==> src/rtl/alu_multicycle.sv <==
// Parametrised ALU with valid/ready handshake; iterative shift-add MUL and restoring DIVU/REMU.
// Latency: result_valid 1 edge after accept (ops 0-7, div-by-zero, reserved), WIDTH+1 edges for MUL/DIVU/REMU.
// Backpressure: one op in flight; Result/flags hold in DONE until result_ready, in_ready only in IDLE.
module alu_multicycle #(
    parameter int WIDTH = 16,
    parameter int OPW   = 4
) (
    input  logic             clk,
    input  logic             rst,
    input  logic             in_valid,
    output logic             in_ready,
    input  logic [WIDTH-1:0] A,
    input  logic [WIDTH-1:0] B,
    input  logic [OPW-1:0]   ALUOp,
    output logic             result_valid,
    input  logic             result_ready,
    output logic [WIDTH-1:0] Result,
    output logic             Zero,
    output logic             Carry,
    output logic             Overflow,
    output logic             Negative,
    output logic             DivZero
);
    localparam int CW = $clog2(WIDTH + 1);

    // EXEC is the single transitional cycle between accept and DONE for one-cycle ops
    localparam logic [1:0] S_IDLE = 2'd0;
    localparam logic [1:0] S_EXEC = 2'd1;
    localparam logic [1:0] S_BUSY = 2'd2;
    localparam logic [1:0] S_DONE = 2'd3;

    localparam logic [OPW-1:0] OP_ADD  = OPW'(0);
    localparam logic [OPW-1:0] OP_SUB  = OPW'(1);
    localparam logic [OPW-1:0] OP_AND  = OPW'(2);
    localparam logic [OPW-1:0] OP_OR   = OPW'(3);
    localparam logic [OPW-1:0] OP_NOT  = OPW'(4);
    localparam logic [OPW-1:0] OP_XOR  = OPW'(5);
    localparam logic [OPW-1:0] OP_SHL  = OPW'(6);
    localparam logic [OPW-1:0] OP_SHR  = OPW'(7);
    localparam logic [OPW-1:0] OP_MUL  = OPW'(8);
    localparam logic [OPW-1:0] OP_DIVU = OPW'(9);
    localparam logic [OPW-1:0] OP_REMU = OPW'(10);

    localparam logic [WIDTH-1:0] W_L      = WIDTH'(WIDTH);
    localparam logic [WIDTH-1:0] W_ONE    = WIDTH'(1);
    localparam logic [CW-1:0]    CNT_LAST = CW'(WIDTH);

    logic [1:0]       state_q, state_d;
    logic             in_rdy_q, in_rdy_d;
    logic             vld_q, vld_d;
    logic [WIDTH-1:0] a_q, a_d, b_q, b_d;
    logic [OPW-1:0]   op_q, op_d;
    logic [CW-1:0]    cnt_q, cnt_d;
    // rem_q/quo_q double as {product hi, product lo} for MUL and {remainder, quotient} for DIV
    logic [WIDTH-1:0] rem_q, rem_d, quo_q, quo_d;
    logic [WIDTH-1:0] res_q, res_d;
    logic             zero_q, zero_d, carry_q, carry_d, ovf_q, ovf_d, neg_q, neg_d, dz_q, dz_d;

    logic [WIDTH:0]   add_w, sub_w, mul_sum, div_sh, div_df;
    logic [WIDTH-1:0] sc_r, fin_r;
    logic             sc_c, sc_v, sc_dz, sh_ok;

    assign add_w   = {1'b0, a_q} + {1'b0, b_q};
    assign sub_w   = {1'b0, a_q} - {1'b0, b_q};
    assign mul_sum = {1'b0, rem_q} + (quo_q[0] ? {1'b0, a_q} : '0);
    assign div_sh  = {rem_q, quo_q[WIDTH-1]};
    assign div_df  = div_sh - {1'b0, b_q};
    // shift carry exists only for amounts 1..WIDTH
    assign sh_ok   = (b_q != '0) && (b_q <= W_L);

    // Single-cycle result and flags from the latched operands
    always_comb begin
        sc_r  = '0;
        sc_c  = 1'b0;
        sc_v  = 1'b0;
        sc_dz = 1'b0;
        case (op_q)
            OP_ADD: begin
                sc_r = add_w[WIDTH-1:0];
                sc_c = add_w[WIDTH];
                sc_v = (a_q[WIDTH-1] == b_q[WIDTH-1]) && (sc_r[WIDTH-1] != a_q[WIDTH-1]);
            end
            OP_SUB: begin
                sc_r = sub_w[WIDTH-1:0];
                sc_c = sub_w[WIDTH];
                sc_v = (a_q[WIDTH-1] != b_q[WIDTH-1]) && (sc_r[WIDTH-1] != a_q[WIDTH-1]);
            end
            OP_AND: sc_r = a_q & b_q;
            OP_OR:  sc_r = a_q | b_q;
            OP_NOT: sc_r = ~a_q;
            OP_XOR: sc_r = a_q ^ b_q;
            OP_SHL: begin
                sc_r = a_q << b_q;
                sc_c = sh_ok && (|(a_q & (W_ONE << (W_L - b_q))));
            end
            OP_SHR: begin
                sc_r = a_q >> b_q;
                sc_c = sh_ok && (|(a_q & (W_ONE << (b_q - W_ONE))));
            end
            // only reached here with a zero divisor
            OP_DIVU: begin
                sc_r  = '1;
                sc_dz = 1'b1;
            end
            OP_REMU: begin
                sc_r  = a_q;
                sc_dz = 1'b1;
            end
            default: sc_r = '0;
        endcase
    end

    // Control FSM, operand capture, iteration datapath and result/flag update
    always_comb begin
        state_d = state_q;
        in_rdy_d = in_rdy_q;
        vld_d   = vld_q;
        a_d     = a_q;
        b_d     = b_q;
        op_d    = op_q;
        cnt_d   = cnt_q;
        rem_d   = rem_q;
        quo_d   = quo_q;
        res_d   = res_q;
        zero_d  = zero_q;
        carry_d = carry_q;
        ovf_d   = ovf_q;
        neg_d   = neg_q;
        dz_d    = dz_q;
        fin_r   = (op_q == OP_REMU) ? rem_q : quo_q;
        case (state_q)
            S_IDLE: begin
                in_rdy_d = 1'b1;
                if (in_valid && in_rdy_q) begin
                    a_d      = A;
                    b_d      = B;
                    op_d     = ALUOp;
                    cnt_d    = '0;
                    in_rdy_d = 1'b0;
                    if ((ALUOp == OP_MUL) ||
                        (((ALUOp == OP_DIVU) || (ALUOp == OP_REMU)) && (B != '0))) begin
                        state_d = S_BUSY;
                        rem_d   = '0;
                        quo_d   = (ALUOp == OP_MUL) ? B : A;
                    end else begin
                        state_d = S_EXEC;
                    end
                end
            end
            S_EXEC: begin
                res_d   = sc_r;
                zero_d  = (sc_r == '0);
                neg_d   = sc_r[WIDTH-1];
                carry_d = sc_c;
                ovf_d   = sc_v;
                dz_d    = sc_dz;
                vld_d   = 1'b1;
                state_d = S_DONE;
            end
            S_BUSY: begin
                if (cnt_q == CNT_LAST) begin
                    res_d   = fin_r;
                    zero_d  = (fin_r == '0);
                    neg_d   = fin_r[WIDTH-1];
                    carry_d = (op_q == OP_MUL) && (|rem_q);
                    ovf_d   = 1'b0;
                    dz_d    = 1'b0;
                    vld_d   = 1'b1;
                    state_d = S_DONE;
                end else begin
                    cnt_d = cnt_q + CW'(1);
                    if (op_q == OP_MUL) begin
                        rem_d = mul_sum[WIDTH:1];
                        quo_d = {mul_sum[0], quo_q[WIDTH-1:1]};
                    end else if (!div_df[WIDTH]) begin
                        rem_d = div_df[WIDTH-1:0];
                        quo_d = {quo_q[WIDTH-2:0], 1'b1};
                    end else begin
                        rem_d = div_sh[WIDTH-1:0];
                        quo_d = {quo_q[WIDTH-2:0], 1'b0};
                    end
                end
            end
            default: begin
                if (result_ready) begin
                    vld_d    = 1'b0;
                    in_rdy_d = 1'b1;
                    state_d  = S_IDLE;
                end
            end
        endcase
    end

    // State registers; reset aborts any op in flight
    always_ff @(posedge clk or posedge rst) begin
        if (rst) begin
            state_q  <= S_IDLE;
            in_rdy_q <= 1'b0;
            vld_q    <= 1'b0;
            a_q      <= '0;
            b_q      <= '0;
            op_q     <= '0;
            cnt_q    <= '0;
            rem_q    <= '0;
            quo_q    <= '0;
            res_q    <= '0;
            zero_q   <= 1'b0;
            carry_q  <= 1'b0;
            ovf_q    <= 1'b0;
            neg_q    <= 1'b0;
            dz_q     <= 1'b0;
        end else begin
            state_q  <= state_d;
            in_rdy_q <= in_rdy_d;
            vld_q    <= vld_d;
            a_q      <= a_d;
            b_q      <= b_d;
            op_q     <= op_d;
            cnt_q    <= cnt_d;
            rem_q    <= rem_d;
            quo_q    <= quo_d;
            res_q    <= res_d;
            zero_q   <= zero_d;
            carry_q  <= carry_d;
            ovf_q    <= ovf_d;
            neg_q    <= neg_d;
            dz_q     <= dz_d;
        end
    end

    assign in_ready     = in_rdy_q;
    assign result_valid = vld_q;
    assign Result       = res_q;
    assign Zero         = zero_q;
    assign Carry        = carry_q;
    assign Overflow     = ovf_q;
    assign Negative     = neg_q;
    assign DivZero      = dz_q;
endmodule
==> config.mk <==
export PLATFORM = ihp-sg13g2
export DESIGN_NAME = alu_multicycle
export DESIGN_NICKNAME = d
export VERILOG_FILES = /design/src/rtl/alu_multicycle.sv
export SDC_FILE = /design/constraint.sdc
export NUM_CORES = 1
export LEC_CHECK = 0
export BUFFER_PORTS_ARGS = -buffer_cell sg13g2_buf_4
export CAP_MARGIN = 20
export CORE_MARGIN = 20
export CORE_UTILIZATION = 60
export DETAILED_ROUTE_END_ITERATION = 10
export PLACE_DENSITY = 0.81
export SYNTH_ARGS = -nofsm -noshare
export SYNTH_HDL_FRONTEND = slang
export SYNTH_SLANG_ARGS = --single-unit
==> constraint.sdc <==
create_clock -name clk -period 4.6 [get_ports clk]
set_input_delay 0.46 -clock clk [delete_from_list [all_inputs] [get_ports clk]]
set_output_delay 0.46 -clock clk [all_outputs]
set_load 0.05 [all_outputs]
Word level (Yosys, flattened, before mapping)
Cells that the tools add are included.
- register bits: 98
- bits of input ports: 40
- output and inout bits: 23
- logic and storage cells: 136
- add/sub/neg operators: 7
- magnitude comparators: 1
- equal/unequal tests: 24
- shift-type cells: 4
- mux-type cells: 44
- bitwise gates (word level): 8
- reductions and logical operators: 33
- operator list (kind ; count):
    $mux W16 ; 13
    $pmux W16 S10 ; 1
    $pmux W16 S2 ; 3
    $and A16 B16 Y16 ; 3
    $reduce_or A16 Y1 ; 3
    $add A16 B16 Y17 ; 2
    $logic_not A16 Y1 ; 2
    $reduce_bool A16 Y1 ; 2
    $shl A1 B16 Y16 const A ; 2
    $eq A4 B4 Y1 const B ; 6
    $sub A16 B16 Y17 ; 1
    $sub A17 B16 Y17 ; 1
    $eq A4 B3 Y1 const B ; 4
    $le A16 B5 Y1 const B ; 1
    $not A16 Y16 ; 1
    $or A16 B16 Y16 ; 1
    $shl A16 B16 Y16 ; 1
    $shr A16 B16 Y16 ; 1
    $sub A16 B1 Y16 const B ; 1
    $sub A5 B16 Y16 const A ; 1
    $xor A16 B16 Y16 ; 1
    $pmux W1 S2 ; 7
    $mux W1 ; 10
    $mux W5 ; 2
    other kinds (26) ; 51

Logic depth before layout (Yosys ltp)
Gate-level depths: netlist of run 1.
- depth after elaboration: 7
- depth in mapped cells: 21
- mapped depth without buffers: 12

Least setup slack after synthesis of run 1
Ideal clock, no wire load.
- path kind: register to register
- start: reg b_q[6]
- end: reg rem_q[8]
- setup time: 0.119 ns
- arrival: 2.256 ns
- data required time: 4.481 ns
- slack: 2.225 ns
- stages on the path, launching flop included: 20
- path buffers: 7
- clock period less this slack: 2.375 ns
- path through: dfrbpq_1 > buf_8 > nand2b_2 > buf_8 > a21oi_1 > and4_1 > a221oi_1 > buf_4 > o21ai_1 > buf_4 > or2_1 > buf_4 > a221oi_1 > buf_2 > or4_2 > and3_2 > buf_8 > xnor2_1 > mux2_1 > a21o_1
- word-level cells in the longest chain between the ends: 5
- ends and longest elaborated chain (item ; line ; source):
    start: declaration ; 51 ; logic [WIDTH-1:0] a_q, a_d, b_q, b_d;
    start signal: assignment ; 201 ; b_q <= '0;
    start signal: assignment ; 217 ; b_q <= b_d;
    $sub A17 B16 Y17 ; 67 ; assign div_df = div_sh - {1'b0, b_q};
    $mux W16 ; 175 ; end else if (!div_df[WIDTH]) begin
    $mux W16 ; 172 ; if (op_q == OP_MUL) begin
    $mux W16 ; 161 ; if (cnt_q == CNT_LAST) begin
    $pmux W16 S2 ; 131 ; case (state_q)
    end signal: assignment ; 220 ; rem_q <= rem_d;
    end: declaration ; 55 ; logic [WIDTH-1:0] rem_q, rem_d, quo_q, quo_d;
Every way passes these cells. The select of a mux whose other input is x is not followed.
A chain may end at the register's enable or synchronous reset.

Final worst setup path of run 1
- start: reg b_q[0]
- end: reg rem_q[5]
The elaborated chain is that of the path after synthesis.

==> Implementation_results.wiki, run 1 <==
{| class="wikitable"
! Metric !! Value
|-
| Status || complete, but fails checks
|-
| Violated checks || max-fanout violations
|-
| Number of hold violations in the final report || 0
|-
| Highest-count cells in the layout ignoring fill and taps || 224 x sg13g2_nand2_1, 220 x sg13g2_buf_1, 208 x sg13g2_o21ai_1
|-
| Internal power || around 4.5 mW
|-
| Area of the core || 36200 um^2
|-
| Via count of the first global-routing pass || 13200
|-
| # hold bufs at CTS || 0
|-
| Number of optimization iterations in the first detailed-route pass || 5
|-
| H-Tree Depth || 4
|-
| Boundary pin count || between 60 and 70
|-
| Worst-margin pin slew || between 0.5 and 0.6 ns
|-
| Max rail drop VDD || 0.0153 V
|-
| Post-CTS resize count || 0
|-
| Clock net sink count || 97
|-
| Post-DR wirelength/cell || roughly 33 um
|-
| Total of max-cap violations || 0
|-
| Vias per Instance || ~7.5
|-
| Gate Count Post-Synth || ~1800
|-
| Tap cell count || 0
|-
| TritonCTS clock tree || done
|-
| RSZ-0062 raised after global routing || false
|-
| Total Routing Usage GR || between 10% and 20%
|-
| Final Net Count || approximately 1900
|-
| Syn Nets || approximately 1900
|-
| Total die area || 53700 um^2
|-
| Top-area cell type share of the netlist area || between 20% and 30%
|-
| Top cells by area, synth || sg13g2_dfrbpq_1 22%, sg13g2_o21ai_1 8.6%, sg13g2_mux2_1 7.7%, sg13g2_nand2_1 7.4%, sg13g2_buf_1 6.5%
|-
| Time the worst path needs with I/O delays and setup || 3.26 ns
|-
| TNS Setup || 0 ns
|-
| Leading cell type in the layout, fill and taps excluded || sg13g2_nand2_1
|-
| Startpoint types || register
|-
| Synth Register Bits || just under 100
|-
| Type of the most critical hold path || reg -> reg
|-
| Initial cell density of the core || 60.9%
|-
| Comb power frac || 67.7%
|-
| Post CTS Setup Buffer Count || 0
|-
| Largest net degree at the start of global routing || 17
|-
| Clock buffer count from CTS || 17
|-
| Leakage power summed over all cells || a little over 900 nW
|-
| Root buffer cell || sg13g2_buf_8
|-
| CP Max Fanout || 8
|-
| Reg power frac || 23.1%
|-
| Antenna cells || 0
|-
| Total congestion overflow after global routing || 0
|-
| Clock share of power || just over 9%
|-
| Worst-Skew Late Latency || around 0.31 ns
|-
| Netlist area before placement || around 22000 um^2
|-
| Antenna-violating nets left || 0
|-
| Net switching fraction of the power || approximately 50%
|-
| Site row count || 50
|-
| Maximum count of clock buffers along a single path || 2
|-
| Synth unique cells || 38
|-
| Share of layout cells above drive strength 1 || 4.91%
|-
| Placed Instance Area || ~22000 um^2
|-
| Via count || roughly 14000
|-
| Final-report max-slew violation count || 0
|-
| Starting DRC count in detailed routing || around 1600
|-
| Initial antenna violation count || 0
|-
| Post-placement setup slack || roughly 1.5 ns
|-
| Syn_area_per_cell || approximately 12 um^2
|-
| Power density over the cells || ~380 nW/um^2
|-
| Cell accounting for the most synthesized area || sg13g2_dfrbpq_1
|-
| Number of warnings reported in the yosys synthesis log || 1
|-
| Required time of the critical path || 4.77 ns
|-
| Sequential cell area fraction in the yosys report || roughly 22%
|-
| Achievable clock frequency || 0.307 GHz
|-
| Post-synthesis to final-layout area growth || 5.66%
|-
| Estimated wirelength of the detail-placed design || just over 50000 um
|-
| Worst path arrival time || roughly 3.4 ns
|-
| Finished layout cell area || 23300 um^2
|-
| Final setup viols || 0
|-
| IO Port Bufs || 62
|-
| Critical Path End Type || register
|-
| DIE WIDTH || 232 um
|-
| Finished Core Util || around 64%
|-
| Fin crit share || between 70% and 80%
|-
| Sw Pwr || 4.31 mW
|-
| Final wirelength || about 62000 um
|-
| First-pass GRT wire length || 93500 um
|-
| Final worst clock skew || roughly 0.02 ns
|-
| Startpoint-to-endpoint class of the critical path || reg -> reg
|-
| Die Y-Extent || ~230 um
|-
| GPL Wtd Cong || 0.621
|-
| Final routed DRC violation total || 0
|-
| Max-Slew Margin vs Limit || 78.0%
|-
| Clock transition at path regs || 0.03 ns
|-
| Number of max-fanout violations in the final report || 1
|-
| Final setup margin || between 1 and 1.5 ns
|}
==> logic make-up (layout without fill, tap and decap cells) <==
| kind of cell | after synthesis | in the layout | share of synthesized area, % |
|---|---|---|---|
| XOR/XNOR | 66 | 66 | 4.34 |
| multiplexers | 114 | 114 | 11.3 |
| AND/OR/NAND/NOR | 774 | 774 | 30.3 |
| flip-flops | 97 | 97 | 21.6 |
| buffers and inverters | 292 | 365 | 10.7 |
| AO/OA/AOI/OAI | 477 | 477 | 21.8 |
==> power groups by stage <==
stage	Clock [mW]	Sequential [mW]	Combinational [mW]
floorplan	0	1.92	4.55
global placement	0	2.02	5.60
detailed placement	0	2.03	5.73
CTS	0.819	2.03	5.77
global route	0.860	2.07	6.39
finish	0.813	2.03	5.96
==> worst paths after layout <==
check,start,end,slack (ns),cells past startpoint
worst min register to register,Result[7],Result[7],0.29,2
max in group asynchronous,rst,b_q[1],2.99,7
worst min-delay path,Result[7],Result[7],0.29,2
worst max-delay path,b_q[0],rem_q[5],1.34,13
worst max register to register,b_q[0],rem_q[5],1.34,13
min in group asynchronous,rst,quo_q[12],0.45,2
==> layer usage <==
| layer | vias up | global-route usage (%) | wire length, um |
|---|---|---|---|
| Metal3 | 1096 | 22.4 | 26400 |
| Metal5 | - | 0.370 | 695 |
| Metal2 | 6552 | 36.2 | 26500 |
| Metal4 | 53 | 2.45 | 8360 |
| Metal1 | 6569 | - | - |
==> cell usage after synthesis (all sizes together) <==
master	instances
buf	241
nand2	224
o21ai	208
nor2	185
a21oi	148
dfrbpq	97
mux2	93
nand3	79
xnor2	56
nor3	52
inv	51
a221oi	50
a21o	39
nand4	36
a22oi	32
and2	31
nand2b	31
nor2b	29
nor4	29
or2	22
mux4	21
and3	19
or4	16
xor2	10
or3	9
nand3b	7
and4	5
==> worst max-delay path, cell delays in order, from the launching register on <==
cell	delay (ns)
sg13g2_dfrbpq_1	0.28
sg13g2_nor2b_2	0.19
sg13g2_a221oi_1	0.12
sg13g2_or2_1	0.14
sg13g2_a221oi_1	0.41
sg13g2_o21ai_1	0.29
sg13g2_or2_1	0.18
sg13g2_a221oi_1	0.30
sg13g2_or4_2	0.21
sg13g2_and3_2	0.20
sg13g2_xnor2_1	0.31
sg13g2_buf_1	0.25
sg13g2_or4_1	0.15
sg13g2_nand4_1	0.09
==> sequential cells by signal, indices dropped and copies added, names as in the netlist, 2 cells and up <==
register / cells
Result: 16
a_q: 16
state_q: 2
op_q: 4
rem_q: 16
b_q: 16
cnt_q: 5
quo_q: 16
==> stage by stage <==
step                std cells  total power [mW]  hold WS [ns]
floorplan                1820              6.47         0.282
global placement         1861              7.62         0.278
detailed placement       1861              7.76         0.285
CTS                      1893              8.61         0.294
global route             1893              9.31         0.263
finish                   1893              8.80         0.290
==> cell type report <==
| type | count | area, um^2 |
|---|---|---|
| inverter | 51 | 279 |
| timing repair buffer | 282 | 2500 |
| clock buffer | 17 | 749 |
| fill | 1921 | 12900 |
| sequential | 97 | 4750 |
| clock inverter | 15 | 81.6 |
| multi-input combinational | 1431 | 14900 |
Note: power is estimated with default switching activity, not from simulation.
==> inputs of run 2 (changes only) <==
--- a/config.mk
+++ b/config.mk
@@ -5,12 +5,13 @@
 export SDC_FILE = /design/constraint.sdc
 export NUM_CORES = 1
 export LEC_CHECK = 0
+export ABC_AREA = 1
 export BUFFER_PORTS_ARGS = -buffer_cell sg13g2_buf_4
 export CAP_MARGIN = 20
 export CORE_MARGIN = 20
 export CORE_UTILIZATION = 60
 export DETAILED_ROUTE_END_ITERATION = 10
-export PLACE_DENSITY = 0.81
+export PLACE_DENSITY = 0.82
 export SYNTH_ARGS = -nofsm -noshare
 export SYNTH_HDL_FRONTEND = slang
 export SYNTH_SLANG_ARGS = --single-unit
==> constraint.sdc (replaced) <==
create_clock -name clk -period 3.2 [get_ports clk]
set_input_delay 0.32 -clock clk [delete_from_list [all_inputs] [get_ports clk]]
set_output_delay 0.32 -clock clk [all_outputs]
set_load 0.05 [all_outputs]
==> Implementation_results.wiki, run 2 <==
{| class="wikitable"
! Metric !! Value
|-
| Clock buffer count from CTS || 17 (unchanged)
|-
| Syn Nets || 1731 (-6.9%)
|-
| Critical Path Slowest Stage Cell || sg13g2_nor3_2
|-
| H-Tree Depth || 4 (unchanged)
|-
| Startpoint-to-endpoint class of the critical path || reg -> reg
|-
| Largest net degree at the start of global routing || 17 (unchanged)
|-
| Final wirelength || 50100 um (-19%)
|-
| Clock net sink count || 97 (unchanged)
|-
| Time the worst path needs with I/O delays and setup || 2.88 ns (-0.386 ns)
|-
| Detailed-routing wirelength on Metal2 || 22000 um (-17%)
|-
| Number of warnings reported in the yosys synthesis log || 1 (unchanged)
|-
| Routed wire length on Metal3 || 22300 um (-15%)
|-
| Die Y-Extent || 215 um (-7.2%)
|-
| Power density over the cells || 410 nW/um^2 (+8.6%)
|-
| Top-area cell type share of the netlist area || 25.9% (+4.3 points)
|-
| Sequential cell area fraction in the yosys report || 25.9% (+4.3 points)
|-
| Startpoint types || register
|-
| Tap cell count || 0 (unchanged)
|-
| Max rail drop VDD || 0.0125 V (-18%)
|-
| Via count of the first global-routing pass || 11100 (-16%)
|-
| Violated checks || max-fanout violations
|-
| Post-CTS resize count || 0 (unchanged)
|-
| Type of the most critical hold path || in -> reg
|-
| CP Max Fanout || 8 (unchanged)
|-
| Synth unique cells || 37 (-2.6%)
|-
| Comb power frac || 51.4% (-16 points)
|-
| Syn_area_per_cell || 10.9 um^2 (-10%)
|-
| Top cells by area, synth || sg13g2_dfrbpq_1 26%, sg13g2_nand2_1 13%, sg13g2_o21ai_1 9.0%, sg13g2_nand3_1 8.5%, sg13g2_a21oi_1 6.3%
|-
| Post-DR wirelength/cell || 28.0 um (-15%)
|-
| Clock share of power || 14.2% (+5.0 points)
|-
| Register-to-register path setup slack || 0.32 ns (-1.01 ns)
|-
| Leading post-synthesis cells by instance count || 318 x sg13g2_nand2_1, 193 x sg13g2_inv_1, 183 x sg13g2_o21ai_1
|-
| Final Net Count || 1818 (-5.3%)
|-
| Clock transition at path regs || 0.03 ns (about the same)
|-
| Number of hold violations in the final report || 0 (unchanged)
|-
| Final-report max-slew violation count || 0 (unchanged)
|-
| Total die area || 46200 um^2 (-14%)
|-
| Estimated wirelength of the detail-placed design || 40700 um (-19%)
|-
| Leading cell type in the layout, fill and taps excluded || sg13g2_nand2_1
|-
| Non-filler cells in the finished layout || 1791 (-5.4%)
|-
| Initial antenna violation count || 0 (unchanged)
|-
| Required time of the critical path || 3.39 ns (-1.38 ns)
|-
| Initial cell density of the core || 61.8% (+0.90 points)
|-
| Antenna-violating nets left || 0 (unchanged)
|-
| Total Routing Usage GR || 14.3% (-0.62 points)
|-
| Power Total || 8.18 mW (-7.1%)
|-
| Post-synthesis to final-layout area growth || 8.52%
|-
| Synth Register Bits || 97 (unchanged)
|-
| First-pass GRT wire length || 75800 um (-19%)
|-
| Cell Count Post-Placement || 1759 (-5.5%)
|-
| Crit-path most repeated cell || sg13g2_nor2_1
|-
| Finished Core Util || 67.1% (+2.7 points)
|-
| Detailed-routed wire length on Metal4 || 5500 um (-34%)
|-
| Highest-count cells in the layout ignoring fill and taps || 318 x sg13g2_nand2_1, 208 x sg13g2_inv_1, 183 x sg13g2_o21ai_1
|-
| Worst path arrival time || 3.07 ns (-0.36 ns)
|-
| Max-Slew Margin vs Limit || 82.8% (+4.8 points)
|-
| Top-count cell post-synth || sg13g2_nand2_1
|-
| Total congestion overflow after global routing || 0 (unchanged)
|-
| Number of max-fanout violations in the final report || 1 (unchanged)
|-
| Final setup margin || 0.323 ns (-1.01 ns)
|-
| Post-placement setup slack || 0.464 ns (-0.994 ns)
|-
| Final worst clock skew || 0.00981 ns (-0.0105 ns)
|-
| Area of the core || 29700 um^2 (-18%)
|-
| Post CTS Setup Buffer Count || 0 (unchanged)
|-
| Antenna cells || 0 (unchanged)
|-
| TNS Setup || 0 ns (unchanged)
|-
| Number of optimization iterations in the first detailed-route pass || 5 (unchanged)
|-
| Sw Pwr || 3.63 mW (-16%)
|-
| Site row count || 45 (-10%)
|-
| Final setup viols || 0 (unchanged)
|-
| Net switching fraction of the power || 44.4% (-4.6 points)
|-
| Starting DRC count in detailed routing || 1275 (-19%)
|-
| Achievable clock frequency || 0.348 GHz (+13%)
|-
| Status || complete, but fails checks
|-
| Maximum count of clock buffers along a single path || 2 (unchanged)
|-
| Worst-Skew Late Latency || 0.31 ns (about the same)
|-
| DIE WIDTH || 215 um (-7.2%)
|-
| Max incr delay on CP || 0.37 ns (-0.04 ns)
|-
| Cell accounting for the most synthesized area || sg13g2_dfrbpq_1
|-
| IO Port Bufs || 62 (unchanged)
|-
| TritonCTS clock tree || done
|-
| Leakage power summed over all cells || 713 nW (-23%)
|-
| Total of max-cap violations || 0 (unchanged)
|-
| Fin crit share || 89.9% (+19 points)
|-
| Worst-margin pin slew || 0.431 ns (-0.122 ns)
|-
| GPL Wtd Cong || 0.581 (-6.4%)
|-
| Critical Path End Type || register
|-
| Via count || 12500 (-13%)
|-
| Vias per Instance || 6.96 (-7.7%)
|-
| RSZ-0062 raised after global routing || false
|-
| Reg power frac || 34.4% (+11 points)
|-
| Netlist area before placement || 18400 um^2 (-17%)
|-
| Primary FF master, synth || sg13g2_dfrbpq_1
|-
| Share of layout cells above drive strength 1 || 7.76% (+2.8 points)
|-
| Internal power || 4.55 mW (+1.2%)
|-
| Final routed DRC violation total || 0 (unchanged)
|-
| Boundary pin count || 63 (unchanged)
|-
| Root buffer cell || sg13g2_buf_8
|-
| Gate Count Post-Synth || 1691 (-7.1%)
|-
| # hold bufs at CTS || 0 (unchanged)
|}
## run 2: cell count changes in the layout (fill, tap and decap cells not counted), moves of 46 or more
cell	change
sg13g2_buf_1	-96
sg13g2_nor2_1	-46
sg13g2_nand3_1	+93
sg13g2_mux2_1	-87
sg13g2_nand2_1	+94
sg13g2_inv_1	+143
## run 2: final timing paths
path                                   end       start  cells after the start
worst min register to register  Result[11]  Result[11]                      2
worst max-delay path                  Zero     b_q[15]                     26
worst min-delay path                a_q[4]        A[4]                      3
worst max register to register        Zero     b_q[15]                     26
max in group asynchronous        Result[2]         rst                      6
min in group asynchronous         cnt_q[1]         rst                      2
## run 2: cells by family after synthesis
kind of cell / count (synthesis) / share of synthesized area (%)
flops: 97 / 25.9
buf+inv: 315 / 11.8
mux: 6 / 0.593
simple gates: 868 / 39.8
compound gates: 377 / 19.7
xor+xnor: 28 / 2.21
## run 2: area by class of cell
type / count / area, um^2
flip-flops and latches: 97 / 4750
clock buffers: 17 / 749
repair buffers: 186 / 1800
fillers: 1619 / 9780
multi-input cells: 1279 / 11400
inverters: 197 / 1110
clock inverters: 15 / 81.6
## run 2: metal layers
metal	part of all wire [%]	vias up	GRT usage, %
Metal3	45	900	22.5
Metal5	0.59	-	0
Metal1	-	5823	-
Metal2	44	5701	35.4
Metal4	11	33	0.733
## run 2: through the flow
step	cell area, um^2	hold WS [ns]
5_1_grt	19900	0.153
3_5_place_dp	19100	0.286
2_1_floorplan	18400	0.279
4_1_cts	19900	0.154
6_report	19900	0.181
3_3_place_gp	19100	0.284
## run 2: critical path: cells and delay by family, from the launching register on
kind | cells | cell delay (ns)
flip-flops | 1 | 0.23
AO/OA/AOI/OAI | 2 | 0.16
AND/OR/NAND/NOR | 20 | 1.78
buffers and inverters | 4 | 0.61
## run 2: power groups by stage
| stage | logic, mW | clock network (mW) | registers (mW) |
|---|---|---|---|
| floorplan | 3.12 | 0 | 2.68 |
| finish | 4.20 | 1.16 | 2.82 |
| global route | 4.55 | 1.21 | 2.86 |
| CTS | 4.08 | 1.17 | 2.79 |
| detailed placement | 4.05 | 0 | 2.81 |
| global placement | 3.96 | 0 | 2.79 |
